===== config.mk =====
export PLATFORM = ihp-sg13g2
export DESIGN_NAME = load_use_hazard_sequencer
export DESIGN_NICKNAME = d
export VERILOG_FILES = /design/src/rtl/load_use_hazard_sequencer.sv
export SDC_FILE = /design/constraint.sdc
export NUM_CORES = 1
export LEC_CHECK = 0
export ABC_AREA = 1
export BUFFER_PORTS_ARGS = -buffer_cell sg13g2_buf_2
export CAP_MARGIN = 0
export CORE_ASPECT_RATIO = 1.75
export CORE_UTILIZATION = 30
export DETAILED_ROUTE_END_ITERATION = 16
export PLACE_DENSITY = 0.58
export SYNTH_ARGS = -nofsm -noshare
export SYNTH_HDL_FRONTEND = slang
export SYNTH_SLANG_ARGS = --single-unit

===== constraint.sdc =====
create_clock -name clk -period 3.8 [get_ports clk]
set_clock_uncertainty 0.1 [all_clocks]
set_input_delay 0.38 -clock clk [delete_from_list [all_inputs] [get_ports clk]]
set_output_delay 0.38 -clock clk [all_outputs]
set_load 0.01 [all_outputs]

===== src/rtl/load_use_hazard_sequencer.sv =====
// rtl/load_use_hazard_sequencer.sv - load-use stall and branch-flush sequencer between execute and memory
module load_use_hazard_sequencer #(
   parameter int FLUSH_CYCLES = 2,
   parameter int MAX_WAIT     = 15,
   parameter int CNT_W        = 16
) (
   input  logic             clk,
   input  logic             rst,
   input  logic             ex_valid,
   input  logic [3:0]       ex_rn,
   input  logic [3:0]       ex_rm,
   input  logic [3:0]       ex_rs,
   input  logic             ex_use_rn,
   input  logic             ex_use_rm,
   input  logic             ex_use_rs,
   input  logic             mem_valid,
   input  logic             mem_is_load,
   input  logic [3:0]       mem_rd,
   input  logic             dmem_rvalid,
   input  logic             branch_taken,
   output logic             sel_stall,
   output logic             flush,
   output logic             fwd_load,
   output logic [1:0]       state,
   output logic [CNT_W-1:0] stall_cycles,
   output logic             wait_timeout
);

   localparam int WAIT_W  = (MAX_WAIT > 1) ? $clog2(MAX_WAIT + 1) : 1;
   localparam int FLUSH_W = (FLUSH_CYCLES > 1) ? $clog2(FLUSH_CYCLES + 1) : 1;

   typedef enum logic [1:0] {
      ST_RUN       = 2'b00,
      ST_LOAD_WAIT = 2'b01,
      ST_FLUSH     = 2'b10
   } state_e;

   state_e             state_q, state_d;
   logic [WAIT_W-1:0]  wait_cnt_q, wait_cnt_d;
   logic [FLUSH_W-1:0] flush_cnt_q, flush_cnt_d;
   logic [CNT_W-1:0]   stall_cnt_q, stall_cnt_d;
   logic               timeout_q, timeout_d;
   logic               hazard;

   assign hazard = ex_valid & mem_valid & mem_is_load &
                   ((ex_use_rn & (ex_rn == mem_rd)) |
                    (ex_use_rm & (ex_rm == mem_rd)) |
                    (ex_use_rs & (ex_rs == mem_rd)));

   always_comb begin
      state_d     = state_q;
      wait_cnt_d  = wait_cnt_q;
      flush_cnt_d = flush_cnt_q;
      timeout_d   = timeout_q;
      sel_stall   = 1'b0;
      flush       = 1'b0;
      fwd_load    = 1'b0;
      case (state_q)
         ST_RUN: begin
            // A taken branch kills the hazarding instruction, so it outranks the stall
            if (branch_taken) begin
               state_d     = ST_FLUSH;
               flush_cnt_d = FLUSH_W'(FLUSH_CYCLES);
            end else if (hazard) begin
               if (dmem_rvalid) begin
                  fwd_load = 1'b1;
               end else begin
                  sel_stall  = 1'b1;
                  state_d    = ST_LOAD_WAIT;
                  wait_cnt_d = '0;
               end
            end
         end
         ST_LOAD_WAIT: begin
            if (dmem_rvalid) begin
               fwd_load = 1'b1;
               state_d  = ST_RUN;
            end else if (wait_cnt_q == WAIT_W'(MAX_WAIT)) begin
               timeout_d = 1'b1;
               state_d   = ST_RUN;
            end else begin
               sel_stall  = 1'b1;
               wait_cnt_d = wait_cnt_q + 1'b1;
            end
         end
         ST_FLUSH: begin
            flush       = 1'b1;
            flush_cnt_d = flush_cnt_q - 1'b1;
            if (flush_cnt_q == FLUSH_W'(1)) begin
               state_d = ST_RUN;
            end
         end
         default: state_d = ST_RUN;
      endcase
      stall_cnt_d = (sel_stall && (stall_cnt_q != '1)) ? stall_cnt_q + 1'b1 : stall_cnt_q;
   end

   always_ff @(posedge clk) begin
      if (rst) begin
         state_q     <= ST_RUN;
         wait_cnt_q  <= '0;
         flush_cnt_q <= '0;
         stall_cnt_q <= '0;
         timeout_q   <= 1'b0;
      end else begin
         state_q     <= state_d;
         wait_cnt_q  <= wait_cnt_d;
         flush_cnt_q <= flush_cnt_d;
         stall_cnt_q <= stall_cnt_d;
         timeout_q   <= timeout_d;
      end
   end

   assign state        = state_q;
   assign stall_cycles = stall_cnt_q;
   assign wait_timeout = timeout_q;

endmodule


==> results of run 1 <==
## worst max path at each step
stage / endpoint / slack, ns / depth (start not counted)
2_1_floorplan: sel_stall / 2.19 / 10
3_3_place_gp: sel_stall / 1.66 / 12
3_5_place_dp: sel_stall / 1.64 / 12
4_1_cts: sel_stall / 1.64 / 12
5_1_grt: sel_stall / 1.50 / 12
6_report: sel_stall / 1.66 / 12
## area by class of cell
type,count,area [µm²]
fillers,618,5580
multi-input cells,145,1330
flip-flops and latches,25,1220
clock inverters,3,16.3
inverters,27,147
repair buffers,55,484
clock buffers,5,72.6
tie cells,25,181
## cell usage in the layout (no fill, tap or decap), drive strengths merged
| cell type | netlist | final |
|---|---|---|
| nor2 | 25 | 25 |
| nor4 | 1 | 1 |
| nand2 | 30 | 30 |
| a22oi | 2 | 2 |
| nand4 | 4 | 4 |
| nand2b | 4 | 4 |
| tiehi | 1 | 25 |
| inv | 27 | 30 |
| dfrbpq | 25 | 25 |
| nand3 | 14 | 14 |
| xor2 | 2 | 2 |
| o21ai | 10 | 10 |
| nor2b | 9 | 9 |
| xnor2 | 9 | 9 |
| nor3 | 9 | 9 |
| buf | 6 | 60 |
| and2 | 1 | 1 |
| a21oi | 25 | 25 |
## through the flow
| step | instance area [µm²] | total power [µW] | utilization | setup slack, ns | hold WS, ns |
|---|---|---|---|---|---|
| final | 3460 | 525 | 0.383 | 1.66 | 0.200 |
| after floorplan | 2950 | 396 | - | 2.19 | 0.173 |
| after global placement | 3370 | 416 | 0.373 | 1.66 | 0.186 |
| after CTS | 3460 | 530 | 0.383 | 1.64 | 0.207 |
| after detailed placement | 3370 | 417 | 0.373 | 1.64 | 0.193 |
| after global routing | 3460 | 546 | 0.383 | 1.50 | 0.224 |
## per-layer routing
metal,track usage,share of wire
Metal5,0,0
Metal4,0,0.020
Metal3,0.0673,0.41
Metal2,0.134,0.57
## worst min-delay path: cells and delay by family (launching register included)
family	cells	cell delay [ns]
buffers and inverters	1	0.03
DFF	1	0.18
AOI/OAI and AO/OA	1	0.05
## cell families (layout without fill, tap and decap cells)
| kind of cell | count (synthesis) | count (layout) | synth area share |
|---|---|---|---|
| other | 1 | 25 | 0.00261 |
| AO/OA/AOI/OAI | 37 | 37 | 0.122 |
| flip-flops | 25 | 25 | 0.441 |
| XOR/XNOR | 11 | 11 | 0.0575 |
| buffers and inverters | 33 | 90 | 0.0771 |
| AND/OR/NAND/NOR | 97 | 97 | 0.300 |
## sequential cells by signal, indices dropped and copies added (netlist names)
register	count
stall_cycles	16
flush_cnt_q	2
wait_timeout	1
state	2
wait_cnt_q	4
## power by group through the flow
stage	logic [µW]	clock network (µW)	registers, µW
floorplan	25.2	0	371
global placement	45.4	0	371
detailed placement	46.0	0	371
CTS	46.0	118	366
global route	52.0	128	366
finish	46.0	114	366
==> summary.md, run 1 <==
| Metric | Value |
|---|---|
| Unrepaired setup endpoints after global routing | `false` |
| Max Clock Freq | `467 MHz` |
| Die Area | `0.0175 mm²` |
| Tapcells | `0` |
| CTS sink count | `25` |
| DRC | `0` |
| Pwr dens | `approximately 150 mW/mm²` |
| Count leader, synth | `inv_1` |
| Cell internal pwr | `433 µW` |
| Starting DRT DRC Count | `76` |
| Clock Power Share | `0.216` |
| Routed WL per cell | `20.4 µm` |
| Vias per inst | `about 5.1` |
| Final Hold Viols | `0` |
| GRT Util Overall | `0.0487` |
| Setup Buffers After CTS | `0` |
| Vias | `1444` |
| Crit. Startpoint | `mem_rd[1]` |
| Layout area overhead | `24.5%` |
| Metal4 WL | `118 µm` |
| Clock buffer depth | `2` |
| Clk slew on worst S/H paths | `0.05 ns` |
| Synth Instances | `about 200` |
| Cells after DPL | `277` |
| Max-slew violation count | `0` |
| Root Driver | `buf_4` |
| FF-to-FF setup slack | `1.77 ns` |
| Initial Util | `0.307` |
| Startpoint Class | `input pin` |
| Clock period minus worst slack | `2.14 ns` |
| Vias in the first global route | `1432` |
| Max-fanout violation count | `0` |
| # diodes | `0` |
| Critical path's top delay family | `buffers and inverters` |
| Final setup viols | `0` |
| Die X-Extent | `108 µm` |
| WP buf/inv | `5` |
| Slew @ Worst Pin | `between 0.2 and 0.25 ns` |
| Max-cap viol count | `0` |
| Share of post-route cells with drive strength above 1 | `0.211` |
| First-pass GRT wire length | `9240 µm` |
| Mapped cell area | `about 0.0028 mm²` |
| Critical path's largest stage delay | `0.20 ns` |
| Tcrit/Tclk final | `0.564` |
| Sequential Power Share | `0.696` |
| Buffers on Ports | `47` |
| Arr. time, crit path | `around 1.7 ns` |
| WL Metal3 | `2400 µm` |
| Hold depth | `2` |
| Power share of the combinational group | `0.088` |
| Worst skew pair latency | `~0.20 ns` |
| Yosys top cell by area | `dfrbpq_1` |
| Antenna violations before repair | `0` |
| WL Metal2 | `around 3300 µm` |
| Row count | `33` |
| Slowest cell on crit path | `buf_1` |
| Type of destination of the critical path | `output port` |
| DRT Pass-1 Iters | `4` |
| Post-synthesis cell type count | `22` |
| Ys flop type | `dfrbpq_1` |
| Leak | `0.353 µW` |
| Reg-to-reg endpoint | `stall_cycles[2]$_SDFFE_PP0P_` |
| Yosys warns | `1` |
| Hold EP | `wait_timeout$_SDFFE_PP0P_` |
| Nets | `310` |
| Net Sw Frac | `0.174` |
| Share of the synthesized area in the top cell type | `0.441` |
| Core Area | `0.00904 mm²` |
| # hold bufs at CTS | `0` |
| Status | `finished, final reports clean` |
| Number of CTS-inserted buffers | `5` |
| Switch Pwr | `between 90 and 100 µW` |
| Worst r2r path cells | `11` |
| CTS tree | `done` |
| Worst VDD drop | `2450 µV` |
| Sum of negative setup slack | `0 ns` |
| Hpwl dp | `4860 µm` |
| CP Class | `input pin to output port` |
| Gr ovfl total | `0` |
| Slew margin rel. | `0.916` |
| H-tree depth | `2` |
| CP Cell Sequence | `buf_2 -> inv_1 -> nor2_1 -> nor3_1 -> nand3_1 -> nand3_1 -> nand2b_1 -> nand2_1 -> nand2b_1 -> inv_1 -> buf_1 -> buf_2` |
| Post-synthesis sequential area ratio | `0.441` |
| Fin cells | `285` |
| Synthesized area per cell | `13.6 µm²` |
| RePlAce Congestion | `0.577` |
| Routed WL | `between 5000 and 6000 µm` |
| Largest net degree at the start of global routing | `9` |
| Hold Crit Start | `wait_timeout$_SDFFE_PP0P_` |
| WP data required | `3.32 ns` |
| Worst Hold Class | `flop to flop` |
| Worst flop-to-flop path startpoint | `stall_cycles[1]$_SDFFE_PP0P_` |
| Top post-synthesis cells by area | `dfrbpq_1 (44%), a21oi_1 (8.2%), nand2_1 (6.8%)` |
| Commonest cells in the synthesized netlist | `inv_1 (27), nand2_1 (26), a21oi_1 (25), dfrbpq_1 (25), nor2_1 (25)` |
| Post-CTS Resized | `0` |
| Number of synthesized register bits | `25` |
| Die Height | `162 µm` |
| Final ANT Viol Nets | `0` |
| Io pins | `48` |
| Crit Path Max Fanout | `8` |
(Power assumes the default switching activity.)
==> inputs of run 2 (changes only) <==
--- a/config.mk
+++ b/config.mk
@@ -11,7 +11,7 @@
 export CORE_ASPECT_RATIO = 1.75
 export CORE_UTILIZATION = 30
 export DETAILED_ROUTE_END_ITERATION = 16
-export PLACE_DENSITY = 0.58
+export PLACE_DENSITY = 0.6
 export SYNTH_ARGS = -nofsm -noshare
 export SYNTH_HDL_FRONTEND = slang
 export SYNTH_SLANG_ARGS = --single-unit
==> constraint.sdc (replaced) <==
create_clock -name clk -period 1.8 [get_ports clk]
set_clock_uncertainty 0.1 [all_clocks]
set_input_delay 0.18 -clock clk [delete_from_list [all_inputs] [get_ports clk]]
set_output_delay 0.18 -clock clk [all_outputs]
set_load 0.01 [all_outputs]
==> run 2 against run 1 <==
Die area did not move. Global-route usage down 0.14 points. Count of clock-buffer cells in the layout unchanged. Critical path depth stayed put. Power increased by 110%. Non-clock buffer count rose by 20. First-iteration DRC count is 6.6% higher. Via count grew 5.3%. Sequential power up 110%.
==> summary.md, run 2 (synthesis results as in run 1) <==
| Metric | Value |
|---|---|
| Status | `finished, final reports clean` |
| Number of CTS-inserted buffers | `5 (unchanged)` |
| Hold EP | `state[1]$_SDFFE_PP0P_` |
| Die Area | `0.0175 mm² (unchanged)` |
| Nets | `330 (+6.5%)` |
| Vias | `1520 (+5.3%)` |
| Final ANT Viol Nets | `0 (unchanged)` |
| Final WS setup | `0.0407 ns (-1.62 ns)` |
| Io pins | `48 (unchanged)` |
| Die X-Extent | `108 µm (unchanged)` |
| Share of post-route cells with drive strength above 1 | `0.285 (+0.0747)` |
| Max Clock Freq | `568 MHz` |
| Die Height | `162 µm (unchanged)` |
| Arr. time, crit path | `1.74 ns (+0.08 ns)` |
| First-pass GRT wire length | `9020 µm (-2.4%)` |
| Row count | `33 (unchanged)` |
| Tapcells | `0 (unchanged)` |
| Clk slew on worst S/H paths | `0.05 ns (about the same)` |
| Fillcell total | `596 (-3.6%)` |
| H-tree depth | `2 (unchanged)` |
| Total power | `1110 µW (+110%)` |
| Metal4 WL | `167 µm (+42%)` |
| Tcrit/Tclk final | `0.977` |
| Crit Path Max Fanout | `5 (-3)` |
| Starting DRT DRC Count | `81 (+6.6%)` |
| Max-cap viol count | `0 (unchanged)` |
| WL Metal3 | `2420 µm (+0.96%)` |
| Routed WL | `6100 µm (+4.6%)` |
| Vias in the first global route | `1463 (+2.2%)` |
| Core Area | `0.00904 mm² (unchanged)` |
| CTS tree | `done` |
| Startpoint Class | `flop` |
| Gr ovfl total | `0 (unchanged)` |
| Max-slew violation count | `0 (unchanged)` |
| Max-fanout violation count | `0 (unchanged)` |
| Layout area overhead | `34.6%` |
| Routed WL per cell | `20.0 µm (-2.2%)` |
| Unrepaired setup endpoints after global routing | `true` |
| Worst r2r path cells | `12 (+1)` |
| # hold bufs at CTS | `0 (unchanged)` |
| Largest net degree at the start of global routing | `9 (unchanged)` |
| Slew @ Worst Pin | `0.218 ns (+0.00702 ns)` |
| WL Metal2 | `3500 µm (+5.9%)` |
| Crit. Startpoint | `stall_cycles[0]$_SDFFE_PP0P_` |
| Final setup viols | `0 (unchanged)` |
| Worst slack, placed | `0.0413 ns (-1.59 ns)` |
| Largest register FFs | `16 (unchanged)` |
| # diodes | `0 (unchanged)` |
| CP Class | `flop to flop` |
| Worst VDD drop | `805 µV (-67%)` |
| Root Driver | `buf_4` |
| Slew margin rel. | `0.913 (-0.00280)` |
| Vias per inst | `4.98 (-1.6%)` |
| Pwr dens | `297 mW/mm² (+95%)` |
| Antenna violations before repair | `0 (unchanged)` |
| CTS sink count | `25 (unchanged)` |
| Clock buffer depth | `2 (unchanged)` |
| RePlAce Congestion | `0.540 (-6.5%)` |
| Reg-to-reg endpoint | `stall_cycles[2]$_SDFFE_PP0P_` |
| FF-to-FF setup slack | `0.04 ns (-1.73 ns)` |
| Type of destination of the critical path | `flop` |
| GRT Util Overall | `0.0473 (-0.00143)` |
| Final Hold Viols | `0 (unchanged)` |
| Worst Hold Class | `input pin to flop` |
| Clock period minus worst slack | `1.76 ns` |
| Hold Crit Start | `branch_taken` |
| Worst flop-to-flop path startpoint | `stall_cycles[0]$_SDFFE_PP0P_` |
| Hpwl dp | `4790 µm (-1.5%)` |
| WP data required | `1.78 ns (-1.54 ns)` |
| Most frequent cells in the layout | `buf_2 (49), inv_1 (29), tiehi (25)` |
| Hold depth | `3 (+1)` |
| Initial Util | `0.307 (unchanged)` |
| Worst skew pair latency | `0.20 ns (about the same)` |
| Most common cell after layout, fill and taps aside | `buf_2` |
| DRT Pass-1 Iters | `4 (unchanged)` |
| DRC | `0 (unchanged)` |
| Buffers on Ports | `47 (unchanged)` |
| Leak | `0.343 µW (-3.0%)` |
[run 2: cell count changes in the layout (fill, tap and decap cells not counted), sizes merged]
| cell | change |
|---|---|
| buf | +20 |
[run 2: final cells by class]
cell class,count,area [µm²],area share
inverter,27,149,0.0398
multi-input combinational,145,1400,0.375
tie,25,181,0.0485
timing repair buffer,75,689,0.184
sequential,25,1230,0.329
clock buffer,5,72.6,0.0194
clock inverter,3,16.3,0.00437
[run 2: metrics by stage]
stage | instance area [µm²] | hold WS (ns) | std cells | TNS (ns) | utilization
after CTS | 3490 | 0.0544 | 289 | 0 | 0.386
final | 3740 | 0.0650 | 305 | 0 | 0.414
after global routing | 3740 | 0.0559 | 305 | -1.38 | 0.414
after floorplan | 2950 | 0.136 | 228 | 0 | -
after detailed placement | 3400 | 0.194 | 281 | 0 | 0.376
after global placement | 3400 | 0.188 | 281 | 0 | 0.376
[run 2: critical path, cell delays in order (launching register included)]
cell	delay, ns
dfrbpq_2	0.21
nand2_2	0.07
nor3_2	0.11
nand4_1	0.21
nor3_2	0.15
nand3_1	0.15
nor3_2	0.14
nand3_1	0.12
buf_1	0.09
nand2_2	0.06
buf_8	0.10
nand2_1	0.06
a21oi_2	0.06
[run 2: routing by layer]
metal	GRT usage	part of all wire
Metal3	0.0690	0.40
Metal4	0.00186	0.027
Metal5	0	0
Metal2	0.123	0.57
[run 2: worst max path at each step]
| stage | endpoint | slack [ns] |
|---|---|---|
| 2_1_floorplan | stall_cycles[8]$_SDFFE_PP0P_ | 0.23 |
| 3_3_place_gp | stall_cycles[0]$_SDFFE_PP0P_ | 0.08 |
| 3_5_place_dp | stall_cycles[4]$_SDFFE_PP0P_ | 0.04 |
| 4_1_cts | stall_cycles[4]$_SDFFE_PP0P_ | 0.02 |
| 5_1_grt | stall_cycles[12]$_SDFFE_PP0P_ | -0.12 |
| 6_report | stall_cycles[2]$_SDFFE_PP0P_ | 0.04 |
[run 2: where the power goes]
part,total (µW),switching [µW],internal (µW)
registers,773,7.94,765
clock network,233,125,108
logic,103,55.8,47.2
total,1110,189,920
[run 2: timing repair]
action                     4_1_cts  5_1_grt
setup endpoints to repair        0       14
resized for setup                0       31
setup buffers                    0       19
